**config.mk**
```make
export PLATFORM = asap7
export DESIGN_NAME = pr_edge_issue_ctrl
export DESIGN_NICKNAME = d
export VERILOG_FILES = /design/src/rtl/pr_edge_issue_ctrl_pkg.sv /design/src/rtl/pr_credit_counter.sv /design/src/rtl/pr_edge_issue_ctrl.sv
export SDC_FILE = /design/constraint.sdc
export NUM_CORES = 1
export LEC_CHECK = 0
export BUFFER_PORTS_ARGS = -buffer_cell BUFx3_ASAP7_75t_R
export CAP_MARGIN = 0
export CORE_ASPECT_RATIO = 0.75
export CORE_MARGIN = 0.5
export CORE_UTILIZATION = 48
export CORNER = WC
export CTS_BUF_LIST = BUFx8_ASAP7_75t_R BUFx16f_ASAP7_75t_R
export DETAILED_ROUTE_END_ITERATION = 10
export PLACE_DENSITY = 0.85
export SLEW_MARGIN = 20
export SYNTH_ARGS = -nofsm -noshare
export SYNTH_HDL_FRONTEND = slang
export SYNTH_SLANG_ARGS = --single-unit
```
**constraint.sdc**
```tcl
# times in ps, capacitances in fF
create_clock -name clk -period 749 [get_ports clk]
set_input_delay 74.9 -clock clk [delete_from_list [all_inputs] [get_ports clk]]
set_output_delay 74.9 -clock clk [all_outputs]
set_load 3 [all_outputs]
```
**src/rtl/pr_edge_issue_ctrl_pkg.sv**
```systemverilog
// Shared widths, credit depth and FSM encoding for the PageRank edge issue controller.
package pr_edge_issue_ctrl_pkg;

   localparam int EDGE_PIPE_NUM             = 4;
   localparam int VERTEX_BRAM_DWIDTH        = 32;
   localparam int VERTEX_BRAM_DEGREE_DWIDTH = 32;
   localparam int TOT_EDGE_MASK_WIDTH       = 4;
   localparam int TOT_ACC_ID_WIDTH          = 8;
   localparam int CREDIT_NUM                = 16;
   localparam int CNT_WIDTH                 = 32;

   localparam int SRC_P_W  = VERTEX_BRAM_DWIDTH * EDGE_PIPE_NUM;
   localparam int DEGREE_W = VERTEX_BRAM_DEGREE_DWIDTH * EDGE_PIPE_NUM;

   typedef enum logic [1:0] {
      ST_IDLE  = 2'd0,
      ST_ISSUE = 2'd1,
      ST_DRAIN = 2'd2,
      ST_DONE  = 2'd3
   } issue_state_e;

   // Counter width able to hold the value n itself (credits start full).
   function automatic int count_width(input int n);
      return $clog2(n + 1);
   endfunction

endpackage

```
**src/rtl/pr_credit_counter.sv**
```systemverilog
// Up/down credit counter: starts full, inc returns a credit, dec consumes one.
module pr_credit_counter #(
   parameter int MAX = 16,
   parameter int W   = $clog2(MAX + 1)
) (
   input  logic         clk,
   input  logic         rst_n,
   input  logic         inc_i,
   input  logic         dec_i,
   output logic [W-1:0] count_o,
   output logic         zero_o,
   output logic         full_o,
   output logic         ovf_o
);

   logic [W-1:0] count_q;
   logic [W-1:0] count_d;
   logic         inc_eff;
   logic         dec_eff;

   assign zero_o  = (count_q == '0);
   assign full_o  = (count_q == W'(MAX));
   // A return while already full has no matching entry downstream: drop it and flag.
   assign ovf_o   = inc_i && full_o;
   assign inc_eff = inc_i && !full_o;
   assign dec_eff = dec_i && !zero_o;
   assign count_o = count_q;

   always_comb begin
      count_d = count_q;
      if (inc_eff && !dec_eff) begin
         count_d = count_q + W'(1);
      end else if (dec_eff && !inc_eff) begin
         count_d = count_q - W'(1);
      end
   end

   always_ff @(posedge clk or negedge rst_n) begin
      if (!rst_n) begin
         count_q <= W'(MAX);
      end else begin
         count_q <= count_d;
      end
   end

endmodule

```
**src/rtl/pr_edge_issue_ctrl.sv**
```systemverilog
// Issue controller: meters edge batches into edge_process under downstream FIFO credits
// and reports iteration completion once every issued batch has retired.
module pr_edge_issue_ctrl
   import pr_edge_issue_ctrl_pkg::*;
#(
   parameter int CREDITS = CREDIT_NUM
) (
   input  logic                           clk,
   input  logic                           rst_n,
   input  logic                           start,
   input  logic [CNT_WIDTH-1:0]           edge_num,
   input  logic                           s_valid,
   output logic                           s_ready,
   input  logic [SRC_P_W-1:0]             s_src_p,
   input  logic [DEGREE_W-1:0]            s_degree,
   input  logic [TOT_EDGE_MASK_WIDTH-1:0] s_mask,
   input  logic [TOT_ACC_ID_WIDTH-1:0]    s_acc_id,
   output logic [SRC_P_W-1:0]             ep_src_p,
   output logic [DEGREE_W-1:0]            ep_degree,
   output logic [TOT_EDGE_MASK_WIDTH-1:0] ep_src_p_mask,
   output logic [TOT_ACC_ID_WIDTH-1:0]    ep_tot_acc_id,
   output logic                           ep_src_p_valid,
   input  logic                           ep_ret_valid,
   input  logic                           credit_return,
   output logic                           busy,
   output logic                           done,
   output logic [CNT_WIDTH-1:0]           issued_cnt,
   output logic                           err,
   output issue_state_e                   dbg_state_o
);

   localparam int CW = count_width(CREDITS);

   // Upstream handshake: a batch moves when s_valid && s_ready at a rising edge;
   // while s_ready is low the fetch stage must hold s_valid and the batch stable.

   issue_state_e            state_q;
   logic [CNT_WIDTH-1:0]    edge_num_q;
   logic [CNT_WIDTH-1:0]    issued_q;
   logic [CNT_WIDTH-1:0]    retired_q;
   logic                    done_q;
   logic                    err_q;

   logic [CW-1:0]           credits;
   logic                    credit_zero;
   logic                    credit_full;
   logic                    credit_ovf;

   logic                    issue_ok;
   logic                    fire;
   logic                    last_fire;
   logic                    ret_in_iter;
   logic                    ret_overrun;
   logic                    ret_count;
   logic                    last_ret;
   logic                    ret_stray;

   pr_credit_counter #(
      .MAX (CREDITS),
      .W   (CW)
   ) u_credit (
      .clk     (clk),
      .rst_n   (rst_n),
      .inc_i   (credit_return),
      .dec_i   (fire),
      .count_o (credits),
      .zero_o  (credit_zero),
      .full_o  (credit_full),
      .ovf_o   (credit_ovf)
   );

   assign issue_ok    = (state_q == ST_ISSUE) && !credit_zero && (issued_q < edge_num_q);
   assign fire        = s_valid && issue_ok;
   assign last_fire   = fire && ((issued_q + CNT_WIDTH'(1)) == edge_num_q);

   assign ret_in_iter = ep_ret_valid && ((state_q == ST_ISSUE) || (state_q == ST_DRAIN));
   assign ret_overrun = ret_in_iter && (retired_q == edge_num_q);
   assign ret_count   = ret_in_iter && !ret_overrun;
   assign last_ret    = ret_count && ((retired_q + CNT_WIDTH'(1)) == edge_num_q);
   assign ret_stray   = ep_ret_valid && ((state_q == ST_IDLE) || (state_q == ST_DONE));

   always_ff @(posedge clk or negedge rst_n) begin
      if (!rst_n) begin
         state_q    <= ST_IDLE;
         edge_num_q <= '0;
         issued_q   <= '0;
         retired_q  <= '0;
         done_q     <= 1'b0;
      end else begin
         done_q <= 1'b0;
         if (fire) begin
            issued_q <= issued_q + CNT_WIDTH'(1);
         end
         if (ret_count) begin
            retired_q <= retired_q + CNT_WIDTH'(1);
         end
         case (state_q)
            ST_IDLE: begin
               if (start) begin
                  edge_num_q <= edge_num;
                  issued_q   <= '0;
                  retired_q  <= '0;
                  if (edge_num == '0) begin
                     state_q <= ST_DONE;
                     done_q  <= 1'b1;
                  end else begin
                     state_q <= ST_ISSUE;
                  end
               end
            end
            ST_ISSUE: begin
               if (last_fire) begin
                  state_q <= ST_DRAIN;
               end
            end
            ST_DRAIN: begin
               // Done is raised in the cycle right after the final retire is seen.
               if (last_ret || (retired_q == edge_num_q)) begin
                  state_q <= ST_DONE;
                  done_q  <= 1'b1;
               end
            end
            ST_DONE: begin
               state_q <= ST_IDLE;
            end
            default: begin
               state_q <= ST_IDLE;
            end
         endcase
      end
   end

   // Idle cycles present zero data and an all-ones accumulator id to edge_process.
   always_ff @(posedge clk or negedge rst_n) begin
      if (!rst_n) begin
         ep_src_p       <= '0;
         ep_degree      <= '0;
         ep_src_p_mask  <= '0;
         ep_tot_acc_id  <= '1;
         ep_src_p_valid <= 1'b0;
      end else if (fire) begin
         ep_src_p       <= s_src_p;
         ep_degree      <= s_degree;
         ep_src_p_mask  <= s_mask;
         ep_tot_acc_id  <= s_acc_id;
         ep_src_p_valid <= 1'b1;
      end else begin
         ep_src_p       <= '0;
         ep_degree      <= '0;
         ep_src_p_mask  <= '0;
         ep_tot_acc_id  <= '1;
         ep_src_p_valid <= 1'b0;
      end
   end

   always_ff @(posedge clk or negedge rst_n) begin
      if (!rst_n) begin
         err_q <= 1'b0;
      end else if (credit_ovf || ret_overrun || ret_stray) begin
         err_q <= 1'b1;
      end
   end

   assign s_ready     = issue_ok;
   assign busy        = (state_q != ST_IDLE);
   assign done        = done_q;
   assign issued_cnt  = issued_q;
   assign err         = err_q;
   assign dbg_state_o = state_q;

   logic unused_ok;
   assign unused_ok = credit_full ^ (|credits);

endmodule

```
==> results.yml, run 1 <==
routing:
  ant_nets: 0
  detail_route.wl_per_cell_um: 2.58
  drt_iter0_drc: 732
  drcViolationCount: 0
  wl_um: 9080
  vias_per_cell: 7.07
  vias: 24900
  route.m3.wl_um: 4440
  first_pass_iters: 4
  wl_m4_um: 1670
  wl_m2_um: 2440
layout:
  nNetsFinal: 3630
  drive_above_1_share: 0.467
  postLayoutCoreUtil: 0.720
  n_antenna_cell: 0
  area_growth_pct: 47.8
  stdcell_count: 3523
  num-fill-cells: 1988
critical_path:
  crit_path_frequent_cell: "AND3x1"
  critPathKind: "flip-flop to flip-flop"
  arrival_ps: 819
  path_delay_family: "buffers and inverters"
  worstPathCellList: "XNOR2x2 > AND4x1 > AND5x1 > OA211x2 > AOI211x1 > AND3x1 > BUFx4f > BUFx10 > BUFx24 > AND3x1"
  cp_data_required_time_ps: 836
  timing.rr.end: "ep_src_p[38]"
  crit_path_start_kind: "flip-flop"
  cp-end-kind: "flip-flop"
  r2r_setup_slack_ps: 17
  path_buf_inv: 3
  crit_path_top_delay_cell: "DFFASRHQNx1"
  r2r-start: "edge_num_q[29]"
  cp_slowest_stage_delay_ps: 104
  crit_path_max_fanout: 63
  r2r_cells: 10
global_routing:
  grt_pass1_wl_um: 13300
  track_usage: 0.177
  overflow: 0
  grt_pass1_vias: 22800
  grt_max_degree: 126
floorplanning:
  io-pin-count: 613
  core_um2: 537
  initial_utilization: 0.487
  rows: 74
  die-area_um2: 593
  die_y_um: 21.2
  die_w_um: 28.0
clock_tree:
  cts_buffers: 20
  clockRootBuffer: "BUFx8"
  clk_pin_slew_worst_paths_ps: 26
  clkSinkCount: 374
  cts_htree_levels: 1
  clockBufferDepth: 3
  clock_latency_ps: 133
  cts_tree: "built"
placed_design:
  dp_cells: 2899
  gp_congestion: 0.643
  portBuffers: 612
  hpwl_um: 5740
min_path:
  holdCritStartpoint: "s_acc_id[6]"
  min_path_type: "primary input to flip-flop"
  min_to: "ep_tot_acc_id[6]"
  hold_path_depth: 3
sta:
  min_period_ps: 732
  hold_ws_ps: 6.20
  finalHoldViolCount: 0
  setup_violations: 0
  relSlewSlack: 0.220
  tightestPinTransition_ps: 250
  fmax_ghz: 1.37
  drv_slew: 0
  skew_ps: 16.6
  timing.final.crit_share: 0.977
synth:
  ys_ff_latch: 374
  avgSynthCellArea_um2: 0.149
  ys_dominant_reg_cell: "DFFASRHQNx1"
  ys_async_sr_fraction: 1.00
  synth_area_leaders: "DFFASRHQNx1, AND3x1, INVx1"
  syn_inst: 1760
  synth_top_area_share: 0.542
  synth_largest_area_cell: "DFFASRHQNx1"
  ys_warn_count: 1
  synth_area_um2: 262
  yosysSeqAreaShare: 0.542
  synth.distinct_cells: 45
pwr:
  p_leak_uw: 4.42
  comb_power_share: 0.484
  clkPwrFrac: 0.196
  p_int_uw: 1000
  p_switching_uw: 620
  p_per_area_nw_per_um2: 4200
  seq_power_share: 0.321
  p_total_uw: 1630
  ir_worst_vdd_v: 0.00310
  switching_share: 0.381
run:
  cap_violations: 0
run_status:
  status: "finished, final reports clean"
-- flip-flops by register name, indices dropped and copies added (netlist names) --
| register | cells |
|---|---|
| dbg_state_o | 2 |
| done | 1 |
| edge_num_q | 32 |
| ep_degree | 128 |
| ep_src_p | 128 |
| ep_src_p_mask | 4 |
| ep_src_p_valid | 1 |
| ep_tot_acc_id | 8 |
| err | 1 |
| issued_cnt | 32 |
| retired_q | 32 |
| u_credit.count_o | 5 |
-- layout by cell type, fill, tap and decap left out, drive strengths merged, types with 6 or more instances in the layout --
master     count
OA211         28
NAND2         34
XNOR2         87
XOR2          23
AOI21         17
TIEHI        374
DFFASRHQN    374
AND3         305
OR3           67
AO32           6
OR5           13
OAI21         25
OR4           39
AOI211         8
AO21          70
OR2           22
BUF         1315
AND2          35
INV          363
AND4          19
AND5           9
NOR2          50
OA21          21
-- power by group through the flow --
stage	clock [uW]	sequential, uW	combinational (uW)
3_3_place_gp	0	522	711
2_1_floorplan	0	521	500
5_1_grt	331	524	808
4_1_cts	315	516	763
3_5_place_dp	0	524	719
6_report	318	521	787
-- per-stage QoR --
step	area, um2	setup WS [ps]	setup TNS [ps]
2_1_floorplan	278	-5.65	-5.65
3_3_place_gp	335	22.3	0
3_5_place_dp	335	12.9	0
4_1_cts	385	2.22	0
5_1_grt	387	-1.53	-1.53
6_report	387	17.1	0
-- worst min-delay path, delay by kind of cell --
kind                   cells  cell delay (ps)
buffers and inverters      2               48
and+or+nand+nor            1               39
-- per-layer routing --
| metal | vias to the layer above | GRT usage | share of wire |
|---|---|---|---|
| M1 | 8402 | - | - |
| M2 | 13000 | 0.375 | 0.27 |
| M3 | 2947 | 0.368 | 0.49 |
| M4 | 529 | 0.0758 | 0.18 |
| M5 | 6 | 0.0545 | 0.058 |
| M6 | 2 | 0 | 0.00055 |
| M7 | - | 0 | 0.00022 |
-- repair_timing --
| item | 4_1_cts | 5_1_grt |
|---|---|---|
| setup buffers | 1 | 2 |
| hold buffers | 579 | 3 |
| endpoints found under the hold margin | 381 | 3 |
| pin swaps | 0 | 0 |
| endpoints found under the setup margin | 1 | 68 |
-- cells by family (layout without fill, tap and decap cells) --
| kind of cell | after synthesis | count (layout) | synth area share |
|---|---|---|---|
| AO/OA/AOI/OAI | 195 | 195 | 0.0828 |
| XOR/XNOR | 110 | 110 | 0.0675 |
| adder cells (fa/ha/maj) | 6 | 6 | 0.00329 |
| buffers and inverters | 474 | 1678 | 0.0952 |
| flip-flops | 374 | 374 | 0.542 |
| other | 1 | 374 | 0.000167 |
| AND/OR/NAND/NOR | 600 | 600 | 0.209 |
-- worst max path at each step --
stage                   start                  end  slack (ps)  cells after the start
2_1_floorplan  issued_cnt[29]  u_credit.count_o[4]          -6                     14
3_3_place_gp   issued_cnt[28]       ep_degree[119]          22                      9
3_5_place_dp   issued_cnt[28]          ep_src_p[2]          13                      9
4_1_cts        issued_cnt[28]              s_ready           2                      8
5_1_grt        issued_cnt[29]              s_ready          -2                      8
6_report       edge_num_q[29]         ep_src_p[38]          17                     10
-- synthesized netlist by cell type, types with 6 or more instances --
cell	n
AO32x1	6
BUFx6f	6
NOR2x1	49
OR5x1	13
XOR2x2	23
NAND2x1	34
OR2x2	22
AND2x2	35
OA21x2	21
AOI21x1	17
AND3x1	305
OR4x1	38
AO21x1	69
OA211x2	28
AND4x1	19
XNOR2x2	85
DFFASRHQNx1	374
AOI211x1	8
AND5x1	8
OR3x1	67
BUFx2	112
INVx1	349
OAI21x1	25
-- layout make-up --
cell class,instances,area [um2],share of cell area
Timing Repair Buffer,1292,105,0.272
Tie cell,374,16.4,0.0423
Sequential cell,374,142,0.367
Tap cell,186,5.42,0.0140
Multi-Input combinational cell,911,94.9,0.245
Clock inverter,13,1.02,0.00264
Clock buffer,23,6.65,0.0172
Inverter,350,15.4,0.0397
No activity file was read; power rests on OpenSTA's default activity.
==> run 2: changes to the inputs <==
--- a/config.mk
+++ b/config.mk
@@ -13,7 +13,9 @@
 export CORNER = WC
 export CTS_BUF_LIST = BUFx8_ASAP7_75t_R BUFx16f_ASAP7_75t_R
 export DETAILED_ROUTE_END_ITERATION = 10
+export GPL_ROUTABILITY_DRIVEN = 0
 export PLACE_DENSITY = 0.85
+export SETUP_SLACK_MARGIN = 40.0
 export SLEW_MARGIN = 20
 export SYNTH_ARGS = -nofsm -noshare
 export SYNTH_HDL_FRONTEND = slang
==> run 2 against run 1 <==
  * Die area is the same
  * Sequential power is essentially flat
  * Wire length grew 2.9%
  * Worst hold slack lost 0.41 ps
  * Clock-buffer cell count is the same
  * Final area grew 0.96%
  * Fmax grew 0.20%
  * Critical path type unchanged
  * Largest cell class unchanged
==> results.yml, run 2 (synthesis gave the netlist of run 1 again) <==
sta:
  rsz0062_at_grt: "yes"
  skew_ps: 15.4
  min_period_ps: 731
  setup_violations: 0
  timing.final.crit_share: 0.975
  finalHoldViolCount: 0
  relSlewSlack: 0.240
  drv_slew: 0
  tightestPinTransition_ps: 243
  fmax_ghz: 1.37
  fin_ws_ps: 18.5
placed_design:
  preCtsSetupSlack_ps: 24.1
  dp_cells: 2894
  portBuffers: 612
  hpwl_um: 5770
pwr:
  seq_power_share: 0.316
  p_per_area_nw_per_um2: 4200
  clkPwrFrac: 0.197
  p_total_uw: 1640
  p_switching_uw: 628
  p_int_uw: 1010
  switching_share: 0.383
  comb_power_share: 0.486
  ir_worst_vdd_v: 0.00300
  p_leak_uw: 4.47
layout:
  area_growth_pct: 49.3
  stdcell_count: 3576
  reg.largest.list: "ep_degree (128), ep_src_p (128)"
  layout_common_cells: "BUFx2, BUFx3, DFFASRHQNx1, TIEHIx1, INVx1"
  drive_above_1_share: 0.476
  n_antenna_cell: 0
  postLayoutCoreUtil: 0.727
  final_common_cell: "BUFx2"
  seq_area_um2: 142
  num-fill-cells: 1961
  multi_input_area_um2: 95.1
  nNetsFinal: 3683
global_routing:
  overflow: 0
  grt_max_degree: 87
  grt_pass1_vias: 22800
  track_usage: 0.181
  grt_pass1_wl_um: 13400
routing:
  wl_um: 9350
  first_pass_iters: 4
  wl_m4_um: 1790
  vias_per_cell: 7.09
  ant_nets: 0
  drt_iter0_drc: 862
  drcViolationCount: 0
  vias: 25400
  detail_route.wl_per_cell_um: 2.61
  route.m3.wl_um: 4530
  wl_m2_um: 2470
critical_path:
  arrival_ps: 829
  cp_slowest_stage_delay_ps: 106
  critPathKind: "flip-flop to flip-flop"
  path_buf_inv: 4
  r2r-start: "issued_cnt[28]"
  r2r_cells: 10
  path_depth: 10
  cp-startpoint: "issued_cnt[28]"
  crit_path_max_fanout: 82
  crit_path_top_delay_cell: "DFFASRHQNx1"
  worstPathCellList: "BUFx3 > INVx3 > OA211x2 > OA211x2 > OR5x1 > AOI211x1 > AND3x2 > BUFx6f > BUFx5 > AND3x1"
  crit_path_start_kind: "flip-flop"
  path_delay_family: "buffers and inverters"
  cp-end-kind: "flip-flop"
  cp_data_required_time_ps: 848
  crit_path_frequent_cell: "OA211x2"
floorplanning:
  io-pin-count: 613
  rows: 74
  initial_utilization: 0.487
  die_w_um: 28.0
  core_um2: 537
  die-area_um2: 593
  die_y_um: 21.2
min_path:
  min_path_type: "primary input to flip-flop"
  holdCritStartpoint: "s_src_p[114]"
  hold_path_depth: 4
clock_tree:
  cts_htree_levels: 1
  clkSinkCount: 374
  clk_pin_slew_worst_paths_ps: 31
  clockBufferDepth: 3
  cts_tree: "built"
  cts_buffers: 21
  clockRootBuffer: "BUFx8"
  clock_latency_ps: 136
run_status:
  status: "finished, final reports clean"
run:
  cap_violations: 0
-- run 2: cell types whose count changed in the layout (fill, tap and decap cells not counted), moves of 3 or more --
cell and change:
BUFx4 +5, BUFx5 -4, BUFx6f +3, BUFx2 +47
-- run 2: repair_timing --
| action | 4_1_cts | 5_1_grt |
|---|---|---|
| hold buffers | 587 | 10 |
| setup endpoints to repair | 93 | 239 |
| gates cloned | 1 | 1 |
| pin swaps | 7 | 11 |
| setup buffers | 12 | 30 |
| hold endpoints to repair | 380 | 18 |
-- run 2: power groups by stage --
stage / clock [uW] / combinational [uW] / sequential (uW)
after CTS: 320 / 769 / 514
after floorplan: 0 / 500 / 521
after global placement: 0 / 713 / 520
final: 324 / 798 / 519
after detailed placement: 0 / 720 / 522
after global routing: 336 / 820 / 522
-- run 2: through the flow --
| step | hold WS [ps] | cell area (um2) | TNS (ps) |
|---|---|---|---|
| 2_1_floorplan | 32.1 | 278 | -5.65 |
| 3_3_place_gp | 87.8 | 334 | 0 |
| 3_5_place_dp | 88.0 | 334 | 0 |
| 4_1_cts | 0.357 | 386 | 0 |
| 5_1_grt | 0.603 | 391 | 0 |
| 6_report | 5.79 | 391 | 0 |
-- run 2: layout make-up --
cell class	count	area share
tie	374	0.0419
clock inverter	14	0.00343
tap	186	0.0139
sequential	374	0.363
inverter	350	0.0394
timing repair buffer	1343	0.278
clock buffer	23	0.0170
multi-input combinational	912	0.244
-- run 2: final timing paths --
| kind | to | slack [ps] |
|---|---|---|
| min in group asynchronous | ep_degree[53] | 21 |
| min reg2reg | dbg_state_o[0] | 112 |
| min | ep_src_p[114] | 6 |
| max in group asynchronous | ep_tot_acc_id[6] | 578 |
| max reg2reg | ep_degree[39] | 18 |
| max | ep_degree[39] | 18 |
-- run 2: per-layer routing --
| layer | share of wire | global-route usage | vias to the layer above |
|---|---|---|---|
| M7 | 0.00086 | 0.00151 | - |
| M6 | 0.00032 | 0 | 2 |
| M5 | 0.058 | 0.0536 | 8 |
| M4 | 0.19 | 0.0678 | 551 |
| M3 | 0.48 | 0.373 | 3257 |
| M2 | 0.26 | 0.398 | 13000 |
| M1 | - | - | 8509 |
-- run 2: worst reg2reg max path: cells and delay by family (launching register included) --
kind                   cells  stage delay, ps
AO/OA/AOI/OAI              3             135
buffers and inverters      4             214
flip-flops                 1             106
AND/OR/NAND/NOR            3             240
